## config.mk

```make
export PLATFORM = ihp-sg13g2
export DESIGN_NAME = hamming_accum
export DESIGN_NICKNAME = d
export VERILOG_FILES = /design/src/rtl/hamming_accum_pkg.sv /design/src/rtl/hamming_accum.sv
export SDC_FILE = /design/constraint.sdc
export NUM_CORES = 1
export LEC_CHECK = 0
export BUFFER_PORTS_ARGS = -buffer_cell sg13g2_buf_2
export CORE_AREA = 22 22 85 88
export DETAILED_ROUTE_END_ITERATION = 10
export DIE_AREA = 0 0 107 110
export GPL_TIMING_DRIVEN = 0
export SLEW_MARGIN = 20
export SYNTH_ARGS = -nofsm -noshare
export SYNTH_HDL_FRONTEND = slang
export SYNTH_SLANG_ARGS = --single-unit
```

## constraint.sdc

```tcl
create_clock -name clk -period 0.9 [get_ports clk]
set_input_delay 0.18 -clock clk [delete_from_list [all_inputs] [get_ports clk]]
set_output_delay 0.18 -clock clk [all_outputs]
set_load 0.005 [all_outputs]
```

## src/rtl/hamming_accum_pkg.sv

```systemverilog
// Shared types and default constants for the serial Hamming-distance accumulator.
package hamming_pkg;

  typedef enum logic {
    ACCUM = 1'b0,
    HOLD  = 1'b1
  } hs_state_t;

  localparam int unsigned HAMMING_FRAME_LEN_DEF = 8;
  localparam int unsigned HAMMING_THRESH_DEF    = 2;

endpackage

```

## src/rtl/hamming_accum.sv

```systemverilog
// Counts ones in each FRAME_LEN-bit frame of an XOR difference stream and emits distance/parity.
// Optional distance-threshold flag out_err is built when HAMMING_THRESH_EN is defined.
module hamming_accum
  import hamming_pkg::*;
#(
  parameter int unsigned FRAME_LEN = HAMMING_FRAME_LEN_DEF,
  parameter int unsigned CNT_W     = $clog2(FRAME_LEN + 1)
`ifdef HAMMING_THRESH_EN
  ,
  parameter int unsigned THRESH    = HAMMING_THRESH_DEF
`endif
) (
  input  logic             clk,
  input  logic             rst_n,
  input  logic             in_valid,
  output logic             in_ready,
  input  logic             in_bit,
  output logic             out_valid,
  input  logic             out_ready,
  output logic [CNT_W-1:0] out_dist,
  output logic             out_parity
`ifdef HAMMING_THRESH_EN
  ,
  output logic             out_err
`endif
);

  localparam logic [CNT_W-1:0] LAST_IDX = CNT_W'(FRAME_LEN - 1);

  hs_state_t        state_q, state_d;
  logic [CNT_W-1:0] idx_q, idx_d;
  logic [CNT_W-1:0] acc_q, acc_d;
  logic             par_q, par_d;
  logic [CNT_W-1:0] dist_q, dist_d;
  logic             parity_q, parity_d;
  logic             err_q, err_d;
  logic [CNT_W-1:0] acc_sum;

  assign acc_sum = acc_q + CNT_W'(in_bit);

  always_comb begin
    state_d  = state_q;
    idx_d    = idx_q;
    acc_d    = acc_q;
    par_d    = par_q;
    dist_d   = dist_q;
    parity_d = parity_q;
    err_d    = err_q;
    unique case (state_q)
      ACCUM: begin
        if (in_valid) begin
          if (idx_q == LAST_IDX) begin
            // Final bit folds straight into the result registers; running state clears.
            state_d  = HOLD;
            dist_d   = acc_sum;
            parity_d = par_q ^ in_bit;
`ifdef HAMMING_THRESH_EN
            err_d    = 32'(acc_sum) > THRESH;
`endif
            idx_d    = '0;
            acc_d    = '0;
            par_d    = 1'b0;
          end else begin
            idx_d = idx_q + CNT_W'(1);
            acc_d = acc_sum;
            par_d = par_q ^ in_bit;
          end
        end
      end
      HOLD: begin
        if (out_ready) state_d = ACCUM;
      end
      default: state_d = ACCUM;
    endcase
  end

  always_ff @(posedge clk or negedge rst_n) begin
    if (!rst_n) begin
      state_q  <= ACCUM;
      idx_q    <= '0;
      acc_q    <= '0;
      par_q    <= 1'b0;
      dist_q   <= '0;
      parity_q <= 1'b0;
      err_q    <= 1'b0;
    end else begin
      state_q  <= state_d;
      idx_q    <= idx_d;
      acc_q    <= acc_d;
      par_q    <= par_d;
      dist_q   <= dist_d;
      parity_q <= parity_d;
      err_q    <= err_d;
    end
  end

  assign in_ready   = (state_q == ACCUM);
  assign out_valid  = (state_q == HOLD);
  assign out_dist   = dist_q;
  assign out_parity = parity_q;

`ifdef HAMMING_THRESH_EN
  assign out_err = err_q;
`else
  logic unused_err;
  assign unused_err = err_q;
`endif

endmodule
```

==> results.md, run 1 <==
- #FFs+latches synth: 15
- Rel. slew slack: 0.908
- Max-fanout violation count: 0
- Total chip power: 2.53 mW
- Critical Path Fanout Max: 8
- CP Launch Type: register
- HPWL Detailed: 1540 um
- Most frequent cells in the layout: buf_2, dfrbpq_1, buf_1
- Die area: 11800 sq um
- Setup-failing EPs final: 0
- Sink Count: 15
- Final core occ: 0.406
- Power density over the cells: 1540 nW/um^2
- First-pass GRT wire length: 3460 um
- ANT cells: 0
- Maximum clock rate: 1.15 GHz
- PnR worst setup slack: 0.0321 ns
- Max VDD drop: 4080 uV
- CTS H-tree depth: 2
- Post-synthesis sequential area ratio: 0.559
- Final setup TNS: 0 ns
- Via Count: 535
- Ys Warns: 1
- Final Net Count: 103
- Final critical-path required period: 0.868 ns
- Period utilisation layout: 0.964
- Root Buffer: buf_2
- Die Ht: 110 um
- Post-synth top area share: 0.559
- Wire length on Metal4: 27 um
- Commonest non-fill, non-tap cell in the layout: buf_2
- Final hold slack: 0.182 ns
- Metal2 Wirelength: 1200 um
- Fin. max-slew vios: 0
- Worst Path Arrival: 0.93 ns
- Slew @ Worst Pin: 0.232 ns
- DR pass1 iterations: 2
- Antenna viol nets, final: 0
- Worst-Skew Late Latency: 0.18 ns
- Finished Cell Area: 1640 sq um
- Width of the die: 107 um
- Yosys cell types: 21
- Max Cap Violations: 0
- Syn avg cell area: 19.3 sq um
- Total gr overflow: 0
- Final hold violations: 0
- Routed vias/inst: 5.52
- Post-Place Cells: 83
- Num ports: 12
- Status: finished clean
- Well Taps: 0
- DRT Wirelength: 2110 um
- Final clock skew: 0.00408 ns
- Placement Rows: 17
- GR Util All Layers: 0.0285
- Vias in the first global route: 586
- Largest net degree at the start of global routing: 9
- Syn nets: 73
- Placed cell area: 1440 sq um
- Leakage power: 158 nW
- Final cell count without fillers: 97
- Wire per inst: 21.8 um
- WL Metal3: 884 um
- CTS tree: done
- Highest Signal Layer: Metal4
- P&R area growth vs syn: 24.7%
- Placer congestion estimate: 0.464
- Max clock buf depth: 2
- DR DRC count: 0
- Setup slack at placement: -0.188 ns
- Critical path endpoint category: register
- Fraction of layout cells with a size suffix above 1: 0.392
- Clock buffer count from CTS: 5
- Class of the most critical setup path: register to register
- Mapped Cells: 68
- Largest area contributor in the netlist: dfrbpq_1
- Initial antenna violation count: 0
- Port buffer count: 11
- CTS clk-pin slew, worst paths: 0.05 ns
- Worst EP required: 0.96 ns
- HP Class: input port to register
- Drt initial violations: 27
- Hold_buf cts: 0
- Synth top area cells: dfrbpq_1, a21oi_2, xnor2_1
- Synth Cell Area: 1320 sq um
- Starting Density: 0.326
- Core box area: 4040 sq um
- Unrepaired setup endpoints after global routing: yes
[routing by layer]
layer	up-vias	track usage
Metal5	-	0
Metal4	0	0
Metal3	4	0.0459
Metal2	235	0.0707
Metal1	296	-
[cells by family after synthesis]
family	count (synthesis)	share of synthesized area
XOR/XNOR	8	0.0883
AND/OR/NAND/NOR	24	0.171
buffers and inverters	6	0.0455
AO/OA/AOI/OAI	13	0.109
multiplexers	2	0.0276
flip-flops	15	0.559
[flip-flops by register name, summed over array words and instances (netlist names)]
signal / cells
acc_q: 4
idx_q: 4
out_dist: 4
out_parity: 1
out_valid: 1
par_q: 1
[cell usage after synthesis]
cell,n
o21ai_1,4
dfrbpq_1,15
nor2_1,2
inv_1,4
mux2_1,2
buf_8,1
a21oi_1,4
a21o_1,1
xnor2_1,4
nand2b_1,4
nor2_2,5
nor3_1,3
xor2_1,4
nor4_1,1
nand3_1,1
nor3_2,1
nor2b_1,1
a21oi_2,4
nand2_1,5
nand4_1,1
buf_4,1
[what timing repair did]
action | CTS | global route
setup endpoints to repair | 11 | 10
cloned | 0 | 0
pin swaps | 1 | 4
setup buffers | 1 | 7
resized for setup | 7 | 7
[critical path, cell delays in order (launching register included)]
cell	delay (ns)
dfrbpq_2	0.20
nand2b_1	0.08
buf_4	0.08
nor3_2	0.12
buf_8	0.11
buf_16	0.07
nor2_2	0.03
a21oi_2	0.05
[area by class of cell]
class / count / area, sq um
plain buffers: 2 / 38.1
clock buffers: 5 / 45.4
clock inverters: 1 / 5.44
fillers: 262 / 2400
inverters: 4 / 21.8
multi-input cells: 47 / 557
flip-flops and latches: 15 / 740
repair buffers: 23 / 232
[path summary, 6_finish.rpt]
path / depth (start not counted) / startpoint / slack [ns] / to
worst max register to register: 7 / out_valid / 0.03 / out_dist[0]
worst min-delay path: 3 / out_ready / 0.18 / out_valid
min in group asynchronous: 2 / rst_n / 0.40 / acc_q[1]
worst min register to register: 2 / idx_q[3] / 0.27 / idx_q[3]
worst max-delay path: 7 / out_valid / 0.03 / out_dist[0]
max in group asynchronous: 2 / rst_n / 0.45 / acc_q[0]
[where the power goes]
group / internal [mW] / switching (mW) / total (mW)
Sequential: 1.34 / 0.169 / 1.51
Combinational: 0.425 / 0.332 / 0.758
Clock: 0.113 / 0.153 / 0.266
No activity file was read; power rests on OpenSTA's default activity.
==> inputs of run 2 (changes only) <==
==> constraint.sdc (replaced) <==
create_clock -name clk -period 0.8 [get_ports clk]
set_input_delay 0.16 -clock clk [delete_from_list [all_inputs] [get_ports clk]]
set_output_delay 0.16 -clock clk [all_outputs]
set_load 0.005 [all_outputs]
==> results.md, run 2 (same netlist as run 1, synthesis figures left out) <==
- Status: finished, violations left (was finished clean)
- Violated checks: setup timing
- Max-fanout violation count: 0 (unchanged)
- Storage element area: 748 sq um (was 740 sq um)
- Commonest non-fill, non-tap cell in the layout: buf_2 (unchanged)
- Most frequent cells in the layout: buf_2, buf_1, dfrbpq_1 (was buf_2, dfrbpq_1, buf_1)
- Core box area: 4040 sq um (unchanged)
- NetSw: 777 uW (was 654 uW)
- P&R area growth vs syn: 28.6% (was 24.7%)
- Starting Density: 0.326 (unchanged)
- Critical Path Fanout Max: 8 (unchanged)
- Total gr overflow: 0 (unchanged)
- Period utilisation layout: 1.04 (was 0.964)
- Max incr delay on CP: 0.19 ns (was 0.20 ns)
- Vias in the first global route: 556 (was 586)
- Port buffer count: 11 (unchanged)
- Crit path buf inv count: 2 (was 3)
- Class of the most critical setup path: register to register (unchanged)
- CTS tree: done (unchanged)
- Total chip power: 2.96 mW (was 2.53 mW)
- Fill count: 260 (was 262)
- Post-Place Cells: 83 (unchanged)
- ANT cells: 0 (unchanged)
- Final cell count without fillers: 102 (was 97)
- Max clock buf depth: 2 (unchanged)
- Final hold violations: 0 (unchanged)
- Placer congestion estimate: 0.464 (about the same)
- Placement Rows: 17 (unchanged)
- Fin. max-slew vios: 0 (unchanged)
- Clock buffer count from CTS: 5 (unchanged)
- DRT Wirelength: 2320 um (was 2110 um)
- Well Taps: 0 (unchanged)
- Area of the multi-input gates: 566 sq um (was 557 sq um)
- DR pass1 iterations: 3 (was 2)
- Die Ht: 110 um (unchanged)
- First-pass GRT wire length: 3550 um (was 3460 um)
- Final critical-path required period: 0.833 ns (was 0.868 ns)
- Num ports: 12 (unchanged)
- Setup slack at placement: -0.261 ns (was -0.188 ns)
- Sequential power share: 0.572 (was 0.596)
- Final Net Count: 108 (was 103)
- Maximum clock rate: 1.20 GHz (was 1.15 GHz)
- Slew @ Worst Pin: 0.227 ns (was 0.232 ns)
- Cell family with most CP delay: simple AND/OR/NAND/NOR gates (was buffers and inverters)
- Worst-Skew Late Latency: 0.18 ns (about the same)
- Worst Path Arrival: 0.90 ns (was 0.93 ns)
- Setup-failing EPs final: 7 (was 0)
- Clock power frac: 0.100 (was 0.105)
- Slowest cell on the critical path: dfrbpq_2 (unchanged)
- GR Util All Layers: 0.0292 (was 0.0285)
- Fraction of layout cells with a size suffix above 1: 0.451 (was 0.392)
- HP Class: input port to register (unchanged)
- Critical path endpoint category: register (unchanged)
- Power density over the cells: 1750 nW/um^2 (was 1540 nW/um^2)
- CP Launch Type: register (unchanged)
- Antenna viol nets, final: 0 (unchanged)
- Root Buffer: buf_2 (unchanged)
- DR DRC count: 0 (unchanged)
- CTS H-tree depth: 2 (unchanged)
- Sink Count: 15 (unchanged)
- PnR worst setup slack: -0.0326 ns (was 0.0321 ns)
- Worst EP required: 0.86 ns (was 0.96 ns)
- Placed cell area: 1440 sq um (unchanged)
- CP Cell Sequence: nand2b_2 -> nor3_2 -> buf_8 -> buf_16 -> nor2_2 -> a21oi_2 (was nand2b_1 -> buf_4 -> nor3_2 -> buf_8 -> buf_16 -> nor2_2 -> a21oi_2)
- Rel. slew slack: 0.909 (was 0.908)
- Internal power: 2.18 mW (was 1.88 mW)
- Largest net degree at the start of global routing: 9 (unchanged)
- Leakage power: 155 nW (was 158 nW)
- Finished Cell Area: 1690 sq um (was 1640 sq um)
- Max Cap Violations: 0 (unchanged)
- Die area: 11800 sq um (unchanged)
- Routed vias/inst: 5.37 (was 5.52)
- CTS clk-pin slew, worst paths: 0.05 ns (about the same)
- Unrepaired setup endpoints after global routing: yes (unchanged)
- Combinational share of power: 0.328 (was 0.299)
- Drt initial violations: 26 (was 27)
- HPWL Detailed: 1550 um (was 1540 um)
- Wire per inst: 22.7 um (was 21.8 um)
- Via Count: 548 (was 535)
- Initial antenna violation count: 0 (unchanged)
- Width of the die: 107 um (unchanged)
- Final clock skew: 0.00396 ns (was 0.00408 ns)
- Max VDD drop: 10000 uV (was 4080 uV)
- Final setup TNS: -0.152 ns (was 0 ns)
- Final hold slack: 0.174 ns (was 0.182 ns)
- Final core occ: 0.419 (was 0.406)
- Sw Ratio: 0.263 (was 0.258)
run 2: changes by cell type in the layout (fill, tap and decap cells not counted):
| cell | delta |
|---|---|
| a21oi_1 | -1 |
| a21oi_2 | +1 |
| buf_1 | +3 |
| buf_2 | +3 |
| buf_4 | -1 |
| dfrbpq_1 | -4 |
| dfrbpq_2 | +4 |
| nand2b_1 | -2 |
| nand2b_2 | +2 |
| nor3_1 | +1 |
| nor3_2 | -1 |
run 2: worst reg2reg max path, stage delays in order, from the launching register on:
cell and delay (ns):
dfrbpq_2 0.19, nand2b_2 0.12, nor3_2 0.14, buf_8 0.11, buf_16 0.07, nor2_2 0.03, a21oi_2 0.05
run 2: per-layer routing:
layer   up-vias  track usage  routed length [um]
Metal3        0       0.0455                 941
Metal4        0            0                   0
Metal1      304            -                   -
Metal2      244       0.0743                1370
Metal5        -            0                   0
run 2: layout make-up:
| class | count | share of cell area |
|---|---|---|
| Clock buffer | 5 | 0.0268 |
| Sequential cell | 15 | 0.442 |
| Clock inverter | 1 | 0.00322 |
| Buffer | 1 | 0.0139 |
| Multi-Input combinational cell | 47 | 0.335 |
| Inverter | 4 | 0.0129 |
| Timing Repair Buffer | 29 | 0.166 |
run 2: final timing paths:
kind                           start          end  slack (ns)  cells after the start
setup / recovery           out_valid  out_dist[0]       -0.03                      6
hold / removal             out_ready    out_valid        0.17                      3
setup reg to reg           out_valid  out_dist[0]       -0.03                      6
hold reg to reg             idx_q[3]     idx_q[3]        0.27                      2
max in group asynchronous      rst_n     acc_q[2]        0.38                      2
min in group asynchronous      rst_n     acc_q[3]        0.39                      2
run 2: power groups by stage:
stage	clock network, mW	registers [mW]	logic (mW)
2_1_floorplan	0	1.66	0.524
3_3_place_gp	0	1.68	0.731
3_5_place_dp	0	1.70	0.751
4_1_cts	0.303	1.69	0.846
5_1_grt	0.337	1.73	1.08
6_report	0.296	1.69	0.971
run 2: timing repair:
item / CTS / global route
resized for setup: 11 / 10
setup buffers: 5 / 9
endpoints found under the setup margin: 13 / 14
pin swaps: 6 / 6
hold buffers: 0 / 0
==> inputs of run 3 (changes only) <==
==> constraint.sdc (replaced) <==
create_clock -name clk -period 0.8 [get_ports clk]
set_input_delay 0.16 -clock clk [delete_from_list [all_inputs] [get_ports clk]]
set_output_delay 0.16 -clock clk [all_outputs]
set_load 0.05 [all_outputs]
==> results.md, run 3 (same netlist as run 1, synthesis figures left out) <==
- Largest net degree at the start of global routing: 9 (unchanged)
- Max VDD drop: 22300 uV (was 10000 uV)
- Root Buffer: buf_2 (unchanged)
- Die Ht: 110 um (unchanged)
- Status: finished, violations left (unchanged)
- ANT cells: 0 (unchanged)
- First-pass GRT wire length: 3710 um (was 3550 um)
- Max-fanout violation count: 0 (unchanged)
- Final critical-path required period: 0.829 ns (was 0.833 ns)
- Total gr overflow: 0 (unchanged)
- Worst-Skew Late Latency: 0.19 ns (was 0.18 ns)
- Max clock buf depth: 2 (unchanged)
- Well Taps: 0 (unchanged)
- Via Count: 560 (was 548)
- Initial antenna violation count: 0 (unchanged)
- Final Net Count: 104 (was 108)
- Most frequent cells in the layout: buf_2, buf_1, dfrbpq_1 (unchanged)
- Wire per inst: 23.1 um (was 22.7 um)
- PnR worst setup slack: -0.0292 ns (was -0.0326 ns)
- Clock buffer count from CTS: 5 (unchanged)
- CTS clk-pin slew, worst paths: 0.05 ns (about the same)
- NetSw: 1.05 mW (was 777 uW)
- Violated checks: setup timing (unchanged)
- HP Class: input port to register (unchanged)
- Commonest non-fill, non-tap cell in the layout: buf_2 (unchanged)
- Combinational share of power: 0.379 (was 0.328)
- Port buffer count: 11 (unchanged)
- Drt initial violations: 33 (was 26)
- Final clock skew: 0.00908 ns (was 0.00396 ns)
- DR DRC count: 0 (unchanged)
- Routed vias/inst: 5.60 (was 5.37)
- Leakage power: 156 nW (was 155 nW)
- Metal4 Use GR: 0 (unchanged)
- Placement Rows: 17 (unchanged)
- Finished Cell Area: 1720 sq um (was 1690 sq um)
- Vias in the first global route: 582 (was 556)
- Power density over the cells: 1920 nW/um^2 (was 1750 nW/um^2)
- Critical path endpoint category: register (unchanged)
- Starting Density: 0.326 (unchanged)
- P&R area growth vs syn: 31.0% (was 28.6%)
- Internal power: 2.25 mW (was 2.18 mW)
- CP Launch Type: register (unchanged)
- Sw Ratio: 0.318 (was 0.263)
- Die area: 11800 sq um (unchanged)
- Fraction of layout cells with a size suffix above 1: 0.500 (was 0.451)
- Total chip power: 3.30 mW (was 2.96 mW)
- Final hold slack: 0.217 ns (was 0.174 ns)
- DR pass1 iterations: 4 (was 3)
- Core box area: 4040 sq um (unchanged)
- Clock power frac: 0.101 (was 0.100)
- Setup slack at placement: -0.246 ns (was -0.261 ns)
- Fin. max-slew vios: 0 (unchanged)
- Critical Path Fanout Max: 8 (unchanged)
- Num ports: 12 (unchanged)
- CTS H-tree depth: 2 (unchanged)
- Maximum clock rate: 1.21 GHz (was 1.20 GHz)
- Worst EP required: 0.86 ns (about the same)
- Metal3 Track Usage GR: 0.0478 (was 0.0455)
- Fill count: 247 (was 260)
- Worst Path Arrival: 0.89 ns (was 0.90 ns)
- Width of the die: 107 um (unchanged)
- Busiest grt layer: Metal2 (unchanged)
- Rel. slew slack: 0.910 (was 0.909)
- Placed cell area: 1450 sq um (was 1440 sq um)
- Antenna viol nets, final: 0 (unchanged)
- Final hold violations: 0 (unchanged)
- Unrepaired setup endpoints after global routing: yes (unchanged)
- Slew @ Worst Pin: 0.226 ns (was 0.227 ns)
- Class of the most critical setup path: register to register (unchanged)
- Metal2 Use GR: 0.0768 (was 0.0743)
- DRT Wirelength: 2310 um (was 2320 um)
- Period utilisation layout: 1.04 (about the same)
- Max Cap Violations: 0 (unchanged)
- Sequential power share: 0.520 (was 0.572)
- Setup-failing EPs final: 7 (unchanged)
- Placer congestion estimate: 0.464 (unchanged)
- Sink Count: 15 (unchanged)
- GR Util All Layers: 0.0304 (was 0.0292)
- CTS tree: done (unchanged)
- HPWL Detailed: 1600 um (was 1550 um)
run 3: cell count changes in the layout (fill, tap and decap cells not counted):
cell,previous run,this run
nor3_2,3,4
buf_1,13,10
nor2_1,2,1
nor3_1,1,0
buf_8,1,3
a21oi_1,3,2
nor2_2,5,6
a21oi_2,5,6
buf_2,19,18
run 3: worst max-delay path, cell delays in order, from the launching register on:
cell and delay, ns:
dfrbpq_2 0.19, nand2b_2 0.11, nor3_2 0.14, buf_8 0.11, buf_16 0.07, nor2_2 0.03
a21oi_2 0.05
run 3: area by class of cell:
cell class	instances	area, sq um	share of cell area
Clock inverter	1	5.44	0.00316
Buffer	1	23.6	0.0137
Inverter	4	21.8	0.0126
Clock buffer	7	59.9	0.0347
Timing Repair Buffer	25	283	0.164
Multi-Input combinational cell	47	582	0.338
Sequential cell	15	748	0.434
run 3: power by group through the flow:
stage,combinational [mW],sequential [mW],clock [mW]
final,1.25,1.72,0.335
after global routing,1.35,1.75,0.381
after CTS,1.17,1.70,0.346
after detailed placement,1.02,1.70,0
after global placement,0.989,1.68,0
after floorplan,0.552,1.89,0
run 3: path summary, 6_finish.rpt:
kind,cells after the start,end,startpoint,slack (ns)
max in group asynchronous,2,out_valid,rst_n,0.38
min,3,out_valid,out_ready,0.22
max reg2reg,6,out_dist[0],out_valid,-0.03
min reg2reg,2,idx_q[3],idx_q[3],0.27
min in group asynchronous,2,acc_q[1],rst_n,0.37
max,6,out_dist[0],out_valid,-0.03
run 3: repair_timing:
item                       in CTS  in global routing
setup endpoints to repair      13                 15
setup buffers                  10                  1
hold buffers                    0                  0
resized for setup              18                 14
pin swaps                      13                  8
run 3: through the flow:
| step | cells | setup TNS (ns) | utilization |
|---|---|---|---|
| 2_1_floorplan | 68 | -0.329 | - |
| 3_3_place_gp | 79 | -0.113 | 0.351 |
| 3_5_place_dp | 83 | -2.00 | 0.358 |
| 4_1_cts | 100 | -0.234 | 0.414 |
| 5_1_grt | 100 | -0.522 | 0.427 |
| 6_report | 100 | -0.132 | 0.427 |
run 3: routing by layer:
layer   wire length (um)  vias up  part of all wire
Metal5                 0        -                 0
Metal4                 5        0            0.0022
Metal3               982        4              0.43
Metal2              1320      256              0.57
Metal1                 -      300                 -
